<file path="src/rtl/axil_master_lite.sv">
// axil_master_lite: single-outstanding AXI4-Lite initiator driven by a simple
// command/response interface. One transaction at a time: write (AW+W, then B)
// or read (AR, then R). All outputs come straight from flops.
// Optional build macro AXIL_MASTER_TIMEOUT_EN adds a per-transaction cycle
// limit (TIMEOUT_CYCLES) that aborts a hung transaction with rsp_resp=2'b11.
module axil_master_lite #(
    parameter int unsigned ADDR_WIDTH     = 8,
    parameter int unsigned TIMEOUT_CYCLES = 1024
) (
    input  logic                  clk,
    input  logic                  rst,
    // Command / response interface
    input  logic                  cmd_valid,
    output logic                  cmd_ready,
    input  logic                  cmd_write,
    input  logic [ADDR_WIDTH-1:0] cmd_addr,
    input  logic [31:0]           cmd_wdata,
    input  logic [3:0]            cmd_wstrb,
    output logic                  rsp_valid,
    output logic [31:0]           rsp_rdata,
    output logic [1:0]            rsp_resp,
    // AXI4-Lite master port
    output logic [ADDR_WIDTH-1:0] m00_axi_awaddr,
    output logic                  m00_axi_awvalid,
    input  logic                  m00_axi_awready,
    output logic [31:0]           m00_axi_wdata,
    output logic [3:0]            m00_axi_wstrb,
    output logic                  m00_axi_wvalid,
    input  logic                  m00_axi_wready,
    input  logic [1:0]            m00_axi_bresp,
    input  logic                  m00_axi_bvalid,
    output logic                  m00_axi_bready,
    output logic [ADDR_WIDTH-1:0] m00_axi_araddr,
    output logic                  m00_axi_arvalid,
    input  logic                  m00_axi_arready,
    input  logic [31:0]           m00_axi_rdata,
    input  logic [1:0]            m00_axi_rresp,
    input  logic                  m00_axi_rvalid,
    output logic                  m00_axi_rready
);

    localparam logic [2:0] StIdle  = 3'd0;
    localparam logic [2:0] StWrite = 3'd1;
    localparam logic [2:0] StWresp = 3'd2;
    localparam logic [2:0] StRead  = 3'd3;
    localparam logic [2:0] StRdata = 3'd4;
    localparam logic [2:0] StDone  = 3'd5;

    logic [2:0]            state_q,     state_d;
    logic [ADDR_WIDTH-1:0] addr_q,      addr_d;
    logic [31:0]           wdata_q,     wdata_d;
    logic [3:0]            wstrb_q,     wstrb_d;
    logic                  awvalid_q,   awvalid_d;
    logic                  wvalid_q,    wvalid_d;
    logic                  bready_q,    bready_d;
    logic                  arvalid_q,   arvalid_d;
    logic                  rready_q,    rready_d;
    logic                  cmd_ready_q, cmd_ready_d;
    logic                  rsp_valid_q, rsp_valid_d;
    logic [31:0]           rsp_rdata_q, rsp_rdata_d;
    logic [1:0]            rsp_resp_q,  rsp_resp_d;

`ifdef AXIL_MASTER_TIMEOUT_EN
    localparam int unsigned CntW = $clog2(TIMEOUT_CYCLES + 1);
    logic [CntW-1:0] cnt_q, cnt_d;
    logic            busy;
`endif

    // Next-state, handshake tracking and response capture
    always_comb begin
        state_d     = state_q;
        addr_d      = addr_q;
        wdata_d     = wdata_q;
        wstrb_d     = wstrb_q;
        awvalid_d   = awvalid_q;
        wvalid_d    = wvalid_q;
        bready_d    = bready_q;
        arvalid_d   = arvalid_q;
        rready_d    = rready_q;
        rsp_rdata_d = rsp_rdata_q;
        rsp_resp_d  = rsp_resp_q;
`ifdef AXIL_MASTER_TIMEOUT_EN
        cnt_d       = cnt_q;
        busy        = 1'b0;
`endif

        case (state_q)
            StIdle: begin
                if (cmd_valid && cmd_ready_q) begin
                    addr_d  = cmd_addr;
                    wdata_d = cmd_wdata;
                    wstrb_d = cmd_wstrb;
`ifdef AXIL_MASTER_TIMEOUT_EN
                    cnt_d   = '0;
`endif
                    if (cmd_write) begin
                        awvalid_d = 1'b1;
                        wvalid_d  = 1'b1;
                        state_d   = StWrite;
                    end else begin
                        arvalid_d = 1'b1;
                        state_d   = StRead;
                    end
                end
            end
            StWrite: begin
                // AW and W retire independently; B is awaited once both are gone.
                if (awvalid_q && m00_axi_awready) awvalid_d = 1'b0;
                if (wvalid_q && m00_axi_wready)   wvalid_d  = 1'b0;
                if (!awvalid_d && !wvalid_d) begin
                    bready_d = 1'b1;
                    state_d  = StWresp;
                end
            end
            StWresp: begin
                if (m00_axi_bvalid && bready_q) begin
                    rsp_resp_d  = m00_axi_bresp;
                    rsp_rdata_d = 32'h0;
                    bready_d    = 1'b0;
                    state_d     = StDone;
                end
            end
            StRead: begin
                if (m00_axi_arready) begin
                    arvalid_d = 1'b0;
                    rready_d  = 1'b1;
                    state_d   = StRdata;
                end
            end
            StRdata: begin
                if (m00_axi_rvalid && rready_q) begin
                    rsp_rdata_d = m00_axi_rdata;
                    rsp_resp_d  = m00_axi_rresp;
                    rready_d    = 1'b0;
                    state_d     = StDone;
                end
            end
            StDone: begin
                state_d = StIdle;
            end
            default: begin
                awvalid_d = 1'b0;
                wvalid_d  = 1'b0;
                bready_d  = 1'b0;
                arvalid_d = 1'b0;
                rready_d  = 1'b0;
                state_d   = StIdle;
            end
        endcase

`ifdef AXIL_MASTER_TIMEOUT_EN
        busy = (state_q == StWrite) || (state_q == StWresp) ||
               (state_q == StRead)  || (state_q == StRdata);
        if (busy) begin
            cnt_d = cnt_q + CntW'(1);
            // Deliberate protocol abort: the slave is considered hung.
            if (cnt_q == CntW'(TIMEOUT_CYCLES - 1)) begin
                awvalid_d   = 1'b0;
                wvalid_d    = 1'b0;
                bready_d    = 1'b0;
                arvalid_d   = 1'b0;
                rready_d    = 1'b0;
                rsp_resp_d  = 2'b11;
                rsp_rdata_d = 32'hDEADBEEF;
                state_d     = StDone;
            end
        end
`endif

        // Registered so that neither depends on any input in the same cycle.
        cmd_ready_d = (state_d == StIdle);
        rsp_valid_d = (state_d == StDone);
    end

    // State and output registers; cmd_ready reads 0 while reset is held
    always_ff @(posedge clk or posedge rst) begin
        if (rst) begin
            state_q     <= StIdle;
            addr_q      <= '0;
            wdata_q     <= '0;
            wstrb_q     <= '0;
            awvalid_q   <= 1'b0;
            wvalid_q    <= 1'b0;
            bready_q    <= 1'b0;
            arvalid_q   <= 1'b0;
            rready_q    <= 1'b0;
            cmd_ready_q <= 1'b0;
            rsp_valid_q <= 1'b0;
            rsp_rdata_q <= '0;
            rsp_resp_q  <= '0;
`ifdef AXIL_MASTER_TIMEOUT_EN
            cnt_q       <= '0;
`endif
        end else begin
            state_q     <= state_d;
            addr_q      <= addr_d;
            wdata_q     <= wdata_d;
            wstrb_q     <= wstrb_d;
            awvalid_q   <= awvalid_d;
            wvalid_q    <= wvalid_d;
            bready_q    <= bready_d;
            arvalid_q   <= arvalid_d;
            rready_q    <= rready_d;
            cmd_ready_q <= cmd_ready_d;
            rsp_valid_q <= rsp_valid_d;
            rsp_rdata_q <= rsp_rdata_d;
            rsp_resp_q  <= rsp_resp_d;
`ifdef AXIL_MASTER_TIMEOUT_EN
            cnt_q       <= cnt_d;
`endif
        end
    end

    assign cmd_ready       = cmd_ready_q;
    assign rsp_valid       = rsp_valid_q;
    assign rsp_rdata       = rsp_rdata_q;
    assign rsp_resp        = rsp_resp_q;
    assign m00_axi_awaddr  = addr_q;
    assign m00_axi_awvalid = awvalid_q;
    assign m00_axi_wdata   = wdata_q;
    assign m00_axi_wstrb   = wstrb_q;
    assign m00_axi_wvalid  = wvalid_q;
    assign m00_axi_bready  = bready_q;
    assign m00_axi_araddr  = addr_q;
    assign m00_axi_arvalid = arvalid_q;
    assign m00_axi_rready  = rready_q;

endmodule
</file>
<file path="config.mk">
export PLATFORM = ihp-sg13g2
export DESIGN_NAME = axil_master_lite
export DESIGN_NICKNAME = d
export VERILOG_FILES = /design/src/rtl/axil_master_lite.sv
export SDC_FILE = /design/constraint.sdc
export NUM_CORES = 1
export LEC_CHECK = 0
export ABC_CLOCK_PERIOD_IN_PS = 1850
export BUFFER_PORTS_ARGS = -buffer_cell sg13g2_buf_2
export CORE_ASPECT_RATIO = 1.1
export CORE_MARGIN = 18
export CORE_UTILIZATION = 44
export CTS_CLUSTER_DIAMETER = 120
export DETAILED_ROUTE_END_ITERATION = 10
export HOLD_SLACK_MARGIN = 0.02
export PLACE_DENSITY = 0.78
export SYNTH_ARGS = -nofsm -noshare
export SYNTH_HDL_FRONTEND = slang
export SYNTH_SLANG_ARGS = --single-unit
</file>
<file path="constraint.sdc">
create_clock -name clk -period 1.85 [get_ports clk]
set_input_delay 0.185 -clock clk [delete_from_list [all_inputs] [get_ports clk]]
set_output_delay 0.185 -clock clk [all_outputs]
set_load 0.03 [all_outputs]
</file>
## Yosys cells after proc, flatten, opt, wreduce, memory -nomap -nowiden

Cells that the tools add are included.
Widths: inputs -> output; s select.

- Register bits: 88
- Input port bits: 89
- Output and inout port bits: 93
- Logic and storage cells: 82

- Equality and inequality tests: 13
- Multiplexer cells: 31
- Bitwise operators: 4
- Reductions and logical operators: 21

Operator list:

| kind | count |
|---|---|
| $mux 32 | 2 |
| $pmux 32 s2 | 1 |
| $reduce_or 4->1 | 4 |
| $mux 3 | 5 |
| $pmux 1 s3 | 5 |
| $pmux 3 s5 | 1 |
| $ne 2x2->1 const B | 7 |
| $mux 1 | 13 |
| $reduce_and 3->1 | 4 |
| $eq 3x3->1 const B | 3 |
| $eq 3x2->1 const B | 2 |
| $logic_and 1x1->1 | 6 |
| $logic_not 3->1 | 2 |
| $mux 2 | 3 |
| $not 1->1 | 4 |
| $pmux 2 s2 | 1 |
| $reduce_and 4->1 | 1 |
| $eq 3x1->1 const B | 1 |
| $logic_not 1->1 | 2 |
| $reduce_and 2->1 | 1 |
| $reduce_bool 2->1 | 1 |

## Logic depth before layout (Yosys ltp)

Gate-level depths: netlist of the first run.

- Depth after elaboration: 8
- Mapped depth: 7
- Gate-level depth less buffers: 4

## Worst setup path after synthesis of the first run

No wires, ideal clock.

- Kind: register to register
- From: register rready_q (netlist: m00_axi_rready)
- To: register rsp_rdata_q[10] (netlist: rsp_rdata[10])
- Library setup time: 0.122 ns
- Arrival time: 0.952 ns
- Data required time: 1.728 ns
- Slack: 0.776 ns
- Cell stages (with the launch flop): 7
- Path buffers: 2
- Period minus slack after synthesis: 1.074 ns
- Path through: dfrbpq_1 -> nor2b_1 -> nand3_1 -> a21oi_1 -> buf_8 -> buf_8 -> mux2_1

- Cells in the longest elaborated chain, start to end: 3

RTL lines:

| what | RTL line | RTL |
|---|---|---|
| from (decl) | 57 | `logic rready_q, rready_d;` |
| from (signal assigned) | 203 | `rready_q <= rready_d;` |
| $logic_and 1x1->1 | 131 | `if (m00_axi_rvalid && rready_q) begin` |
| $ne 2x2->1 (no source line) | -- |  |
| $reduce_and 3->1 (no source line) | -- |  |
| to (signal assigned) | 206 | `rsp_rdata_q <= rsp_rdata_d;` |
| to (decl) | 60 | `logic [31:0] rsp_rdata_q, rsp_rdata_d;` |

No other way between the ends.
A chain may end at the register's enable or synchronous reset.

## Final worst setup path of the first run

- From: register state_q[1]
- To: register rsp_rdata_q[10] (netlist: rsp_rdata[10])

- Cells in the longest elaborated chain, start to end: 3
- Elaborated cells between the ends (all ways): 7
- Classes of those cells: eq/ne: 4; mux: 1; reduce/logical: 2

RTL lines:

| what | RTL line | RTL |
|---|---|---|
| from (decl) | 49 | `logic [2:0] state_q, state_d;` |
| from (signal assigned) | 178 | `state_q <= StIdle;` |
| from (signal assigned) | 195 | `state_q <= state_d;` |
| $eq 3x3->1 or $eq 3x2->1 (tied branches) | 87 | `case (state_q)` |
| $ne 2x2->1 (no source line) or $reduce_bool 2->1 (tied branches) | -- |  |
| $reduce_and 3->1 (no source line) | -- |  |

Several ways; a longest one is shown, not always the timed one.

==> impl_metrics.csv, run 1 <==
group,metric,value,unit
final_layout,n_antenna_cell,0,
power_and_ir_drop,ir_drop,10900,uV
final_layout,final_area,0.00916,mm^2
global_routing,grt_pass1_vias,3040,
route,dr_wl_metal3,6.85,mm
power_and_ir_drop,power.static_leakage,0.465,uW
yosys,synth_compound_area_frac,0.0255,
route,wl_metal4,48,um
timing,hold_violations,0,
final_layout,stdcell_count,512,
cts,holdBufCountCts,0,
yosys,synthMuxAreaShare,0.209,
cts,clk_transition_reported_paths,0.03,ns
setup_path,ff2ff_path_depth,6,
final_layout,area_growth,31.2,%
final_layout,drive_gt1_frac,0.404,
yosys,yosysSeqAreaShare,0.618,
route,wirelength,14.8,mm
timing,fin_crit_sh,0.759,
setup_path,path_class,"reg -> reg",
yosys,yosys_register_bits,88,
global_routing,grt.overflow.total,0,
setup_path,worstPathArrival,1.62,ns
power_and_ir_drop,power.density,418,mW/mm^2
timing,finalSetupViolations,0,
cts,cts_setup_buffers,0,
timing,tns,0,ns
yosys,syn_area_per_cell,25.5,um^2
placement,dp_hpwl,11.9,mm
route,via_per_inst,5.28,
route,drt-initial-drc-count,66,
route,drt-pass1-iter-count,4,
die,die_h,168,um
timing,min_period,1.40,ns
die,io_pins,182,
timing,slew_viol_final,0,
timing,whs,0.0451,ns
yosys,ys.flop_type,"dfrbpq_1",
yosys,syn_area,0.00698,mm^2
timing,rsz0062_at_grt,"false",
cts,cts_made_buffers,17,
yosys,synth-xor-area-share,0.00208,
cts,htree_num_levels,4,
setup_path,cp-end-kind,"flip-flop",
global_routing,grt_first_pass_wirelength,21.5,mm
timing,fmax,712,MHz
timing,clock_skew,0.00391,ns
setup_path,crit_start,"state_q[1]",
die,start_util,0.454,
setup_path,worstPathMaxFanout,8,
route,avgRoutedWirePerCell,28.9,um
placement,io_buffers,181,
yosys,synth_cells,274,
placement,place_congestion,0.559,
setup_path,r2r-end,"rsp_rdata[10]",
placement,postPlaceCellArea,0.00844,mm^2
setup_path,cp-start-kind,"flip-flop",
hold_path,min_path_type,"in -> reg",
global_routing,groute.usage.overall,0.0738,
setup_path,timing.rr.start,"state_q[1]",
yosys,synth_nets,363,
outcome,status,"finished with violations",
die,nWellTaps,0,
timing,drv_fanout,1,
route,drtAntennaViolNets,0,
yosys,yosysWarnings,1,
die,dieArea,0.0262,mm^2
timing,relSlewSlack,0.888,
final_layout,finalNetCount,595,
job,maxCapViolCount,0,
global_routing,antenna_found_initial,0,
setup_path,cp.required,2.06,ns
cts,clockBufferDepth,2,
route,vias,2704,
die,core-area,0.0154,mm^2
placement,dp_cells,470,
die,num_rows,34,
route,wl_metal2,7.92,mm
cts,insertion_delay,0.33,ns
cts,clock_sinks,88,
cts,cts_resized,0,
power_and_ir_drop,power,3830,uW
outcome,violations,"fanout limit",
global_routing,grt_max_degree,17,
cts,cts_tree,"built",
cts,cts_root_buf,"buf_4",
yosys,synth-simple-area-share,0.0731,
route,drc_errors,0,
setup_path,r2r_slack,0.45,ns
yosys,synth_comb_area_leader,"multiplexers",
yosys,synth_cell_types,25,
die,dieWidth,156,um
timing,tightest_slew,0.280,ns
setup_path,cp-endpoint,"rsp_rdata[10]",
==> cell usage after synthesis (3+ instances only) <==
master     n  area share
nor2b_1    3      0.0039
mux2_2     4       0.011
dfrbpq_1  88        0.62
o21ai_1    6      0.0078
inv_1      7      0.0055
mux2_1    76        0.20
buf_16     4       0.026
a21oi_1    8       0.010
buf_1      8      0.0083
nor2_1     3      0.0031
and2_1    33       0.043
nand3_1    4      0.0052
nand2b_1   4      0.0052
nand2_1    5      0.0052
buf_8      8       0.027
==> per-layer routing <==
layer / GRT usage / part of all wire
Metal3: 0.126 / 0.46
Metal2: 0.173 / 0.53
Metal5: 0 / 0
Metal4: 0 / 0.0032
==> cells in the final DEF, fill, tap and decap left out <==
master         count
or2_1              1
xnor2_1            1
buf_8             16
nand3b_1           1
dlygate4sd3_1     17
a21o_1             2
a22oi_1            1
nand3_1            4
and2_1            33
or3_1              1
dfrbpq_1          88
inv_2              1
mux2_2             4
nor3_1             2
buf_4              2
nand2b_1           4
inv_1             14
a221oi_1           1
nor2_1             3
buf_1             34
mux2_1            76
buf_2            184
a21oi_1            8
o21ai_1            6
nor2b_1            3
nand2_1            5
==> worst max-delay path, stage by stage (launching register included) <==
cell and delay (ns):
dfrbpq_1 0.18, buf_1 0.15, nor2b_1 0.16, nand2b_1 0.08, a21oi_1 0.24, buf_1 0.27
mux2_1 0.21
==> where the power goes <==
part / switching (uW) / internal, uW
Clock: 479 / 664
Sequential: 0 / 2560
Combinational: 46.7 / 71.8
==> state kept, by name, summed over array words and instances (netlist names) <==
register,count
m00_axi_wdata,32
m00_axi_rready,1
m00_axi_wstrb,4
cmd_ready,1
m00_axi_arvalid,1
m00_axi_bready,1
m00_axi_araddr,8
rsp_resp,2
rsp_rdata,32
state_q,3
rsp_valid,1
m00_axi_wvalid,1
m00_axi_awvalid,1
==> metrics by stage <==
stage                     setup WS [ns]  utilization
final                             0.445        0.596
after detailed placement          0.435        0.550
after floorplan                   0.690            -
after global routing              0.352        0.596
after global placement            0.528        0.550
after CTS                         0.423        0.578
==> logic make-up after synthesis <==
kind of cell    after synthesis
compound gates               18
xor+xnor                      1
simple gates                 57
buf+inv                      30
flops                        88
mux                          80
==> worst min-delay path by stage <==
stage,cells past startpoint,end,slack [ns],start
finish,2,m00_axi_araddr[5],0.05,cmd_addr[5]
global placement,2,m00_axi_arvalid,0.29,m00_axi_arvalid
global route,2,m00_axi_wstrb[0],0.02,cmd_wstrb[0]
floorplan,1,m00_axi_araddr[0],0.32,cmd_addr[0]
CTS,2,m00_axi_araddr[0],0.03,cmd_addr[0]
detailed placement,2,m00_axi_arvalid,0.29,m00_axi_arvalid
==> final cells by class <==
cell class                 instances  area, um^2
clock inverter                     8        43.5
clock buffer                      17         392
sequential                        88        4310
fill                             744        6210
multi-input combinational        156        2160
timing repair buffer             236        2210
inverter                           7        39.9
Note: power is estimated with default switching activity, not from simulation.
==> inputs of run 2 (changes only) <==
Settings changed: ABC_AREA set to 1, ABC_CLOCK_PERIOD_IN_PS 1850 to 1400, CORE_UTILIZATION 44 to 49, PLACE_DENSITY 0.78 to 0.82.
Clock period 1.85 ns to 1.4 ns, I/O delays scaled along.
==> run 2 against run 1 <==
Net effect:
- the run still ends with fanout limit unresolved
- wire length rose by 25%
- critical path depth did not move
- core utilization rose by 14 points
- area after synthesis rose by 0.86%
- critical path type unchanged
- critical endpoint is now m00_axi_araddr[0]
- largest cell class unchanged
- largest power group unchanged
==> impl_metrics.csv, run 2 <==
group,metric,value,unit
outcome,status,"finished with violations",
outcome,violations,"fanout limit",
placement,io_buffers,181,
yosys,synth_top_area_share,0.613,
cts,clk_transition_reported_paths,0.04,ns
die,nWellTaps,0,
die,core-area,0.0142,mm^2
hold_path,min_path_type,"in -> reg",
die,num_rows,33,
route,drtAntennaViolNets,0,
route,vias,3499,
timing,hold_violations,0,
cts,cts_root_buf,"buf_4",
final_layout,finalNetCount,723,
yosys,synth_commonest_cells,"dfrbpq_1, nand2_1, mux2_1, o21ai_1, nand2_2",
setup_path,cp-endpoint,"m00_axi_araddr[0]",
setup_path,cpMostUsedCell,"buf_1",
global_routing,grt_pass1_vias,3725,
timing,clock_skew,0.00370,ns
power_and_ir_drop,power.density,1130,mW/mm^2
cts,clockBufferDepth,2,
setup_path,crit_start,"state_q[0]",
yosys,syn_area_per_cell,20.9,um^2
setup_path,ff2ff_path_depth,6,
route,drt-initial-drc-count,221,
yosys,synth_top_area_cell,"dfrbpq_1",
die,die_h,162,um
final_layout,area_growth,47.8,%
setup_path,cpPeakStageDelay,0.20,ns
final_layout,n_antenna_cell,0,
setup_path,worstPathMaxFanout,8,
cts,htree_num_levels,4,
yosys,yosysMostFrequentCell,"dfrbpq_1",
setup_path,cp-end-kind,"flip-flop",
final_layout,layout_common_cells,"buf_2, dfrbpq_1, dlygate4sd3_1",
die,start_util,0.496,
timing,min_period,1.30,ns
global_routing,grt.overflow.total,0,
global_routing,antenna_found_initial,0,
yosys,syn_area,0.00704,mm^2
yosys,yosysWarnings,1,
setup_path,r2r_slack,0.1,ns
route,drt-pass1-iter-count,4,
die,io_pins,182,
final_layout,final_common_cell,"buf_2",
timing,fin_crit_sh,0.930,
placement,place_congestion,0.590,
setup_path,cp-start-kind,"flip-flop",
setup_path,worst-path-buf-inv,3,
yosys,synth_cells,337,
yosys,yosys_register_bits,88,
final_layout,post-route-util,0.733,
timing,relSlewSlack,0.909,
route,wirelength,18.6,mm
setup_path,timing.rr.start,"state_q[0]",
power_and_ir_drop,power.static_leakage,0.342,uW
timing,slew_viol_final,0,
placement,dp_hpwl,12.4,mm
placement,dp_cells,536,
timing,fmax,768,MHz
die,dieArea,0.0243,mm^2
global_routing,groute.usage.overall,0.107,
route,avgRoutedWirePerCell,29.0,um
power_and_ir_drop,ir_drop,9900,uV
setup_path,r2r-end,"m00_axi_araddr[0]",
setup_path,path_class,"reg -> reg",
cts,cts_made_buffers,17,
timing,whs,0.0465,ns
timing,finalSetupViolations,0,
setup_path,worst_path_dominant_cell_family,"buffers and inverters",
final_layout,drive_gt1_frac,0.389,
setup_path,crit_chain,"buf_1 > nor3_1 > nand2_1 > buf_2 > buf_1 > mux2_1",
route,drc_errors,0,
global_routing,grt_max_degree,17,
yosys,yosysSeqAreaShare,0.613,
timing,drv_fanout,1,
route,via_per_inst,5.47,
hold_path,min_path_cells,3,
cts,insertion_delay,0.33,ns
timing,tightest_slew,0.228,ns
die,dieWidth,150,um
setup_path,worst-path-stages,6,
yosys,synth_cell_types,22,
global_routing,grt_first_pass_wirelength,28.1,mm
setup_path,cpMaxStageDelayCell,"dfrbpq_1",
setup_path,cp.required,1.61,ns
yosys,synth_nets,426,
timing,rsz0062_at_grt,"true",
setup_path,worstPathArrival,1.51,ns
cts,clock_sinks,88,
job,maxCapViolCount,0,
final_layout,stdcell_count,640,
cts,cts_tree,"built",
yosys,ys.flop_type,"dfrbpq_1",
yosys,synthTopCellsByArea,"dfrbpq_1, mux2_1, nand2_1, nand2_2, o21ai_1",
run 2: cell types whose count changed after synthesis, moves of 3 or more:
cell | previous run | this run
mux2_1 | 76 | 44
inv_1 | 7 | 12
nand3_1 | 4 | 8
and2_1 | 33 | 1
nor2_1 | 3 | 8
buf_1 | 8 | 11
a21oi_1 | 8 | 3
o21ai_1 | 6 | 37
nand2_2 | 0 | 32
buf_2 | 1 | 5
nand2_1 | 5 | 63
mux2_2 | 4 | 0
buf_8 | 8 | 4
run 2: kinds of logic (layout without fill, tap and decap cells):
logic type | count (synthesis) | count (layout) | synth area share
AND/OR/NAND/NOR | 128 | 128 | 0.157
buffers and inverters | 37 | 340 | 0.0658
multiplexers | 44 | 44 | 0.113
AO/OA/AOI/OAI | 40 | 40 | 0.0516
flip-flops | 88 | 88 | 0.613
run 2: how the worst min path moves through the flow:
| stage | slack (ns) | end | start |
|---|---|---|---|
| 2_1_floorplan | 0.25 | rsp_rdata[0] | m00_axi_rdata[0] |
| 3_3_place_gp | 0.28 | rsp_rdata[6] | rsp_rdata[6] |
| 3_5_place_dp | 0.28 | rsp_rdata[26] | rsp_rdata[26] |
| 4_1_cts | 0.04 | rsp_resp[0] | m00_axi_rresp[0] |
| 5_1_grt | 0.03 | rsp_resp[0] | m00_axi_rresp[0] |
| 6_report | 0.05 | rsp_resp[0] | m00_axi_rresp[0] |
run 2: repair_timing:
item / 4_1_cts / 5_1_grt
hold buffers: 77 / 0
resized for setup: 0 / 2
endpoints found under the setup margin: 0 / 10
setup buffers: 0 / 2
endpoints found under the hold margin: 77 / 0
run 2: worst reg2reg max path: stages (launching register included):
cell      delay (ns)
dfrbpq_1        0.20
buf_1           0.12
nor3_1          0.15
nand2_1         0.14
buf_2           0.18
buf_1           0.20
mux2_1          0.19
run 2: cell type report:
cell class | instances | area (um^2)
Multi-Input combinational cell | 212 | 2260
Timing Repair Buffer | 301 | 3280
Fill cell | 558 | 3790
Clock inverter | 8 | 43.5
Clock buffer | 17 | 392
Inverter | 14 | 109
Sequential cell | 88 | 4310
run 2: routing by layer:
layer   wire [um]  vias to the layer above  track usage
Metal2      10500                     1641        0.285
Metal1          -                     1766            -
Metal3       7560                       92        0.152
Metal4        540                        0      0.00298
Metal5          0                        -            0
run 2: power breakdown:
part	internal [uW]	switching [uW]
clock	879	651
sequential	5140	528
combinational	1820	2740
run 2: through the flow:
step	setup WS, ns	power, uW	instance area, um^2	TNS (ns)
6_report	0.0978	11800	10400	0
4_1_cts	0.0397	11600	10400	0
3_5_place_dp	0.0774	9980	8670	0
3_3_place_gp	0.176	9840	8670	0
2_1_floorplan	0.285	8660	7040	0
5_1_grt	-0.0215	12300	10400	-0.0215
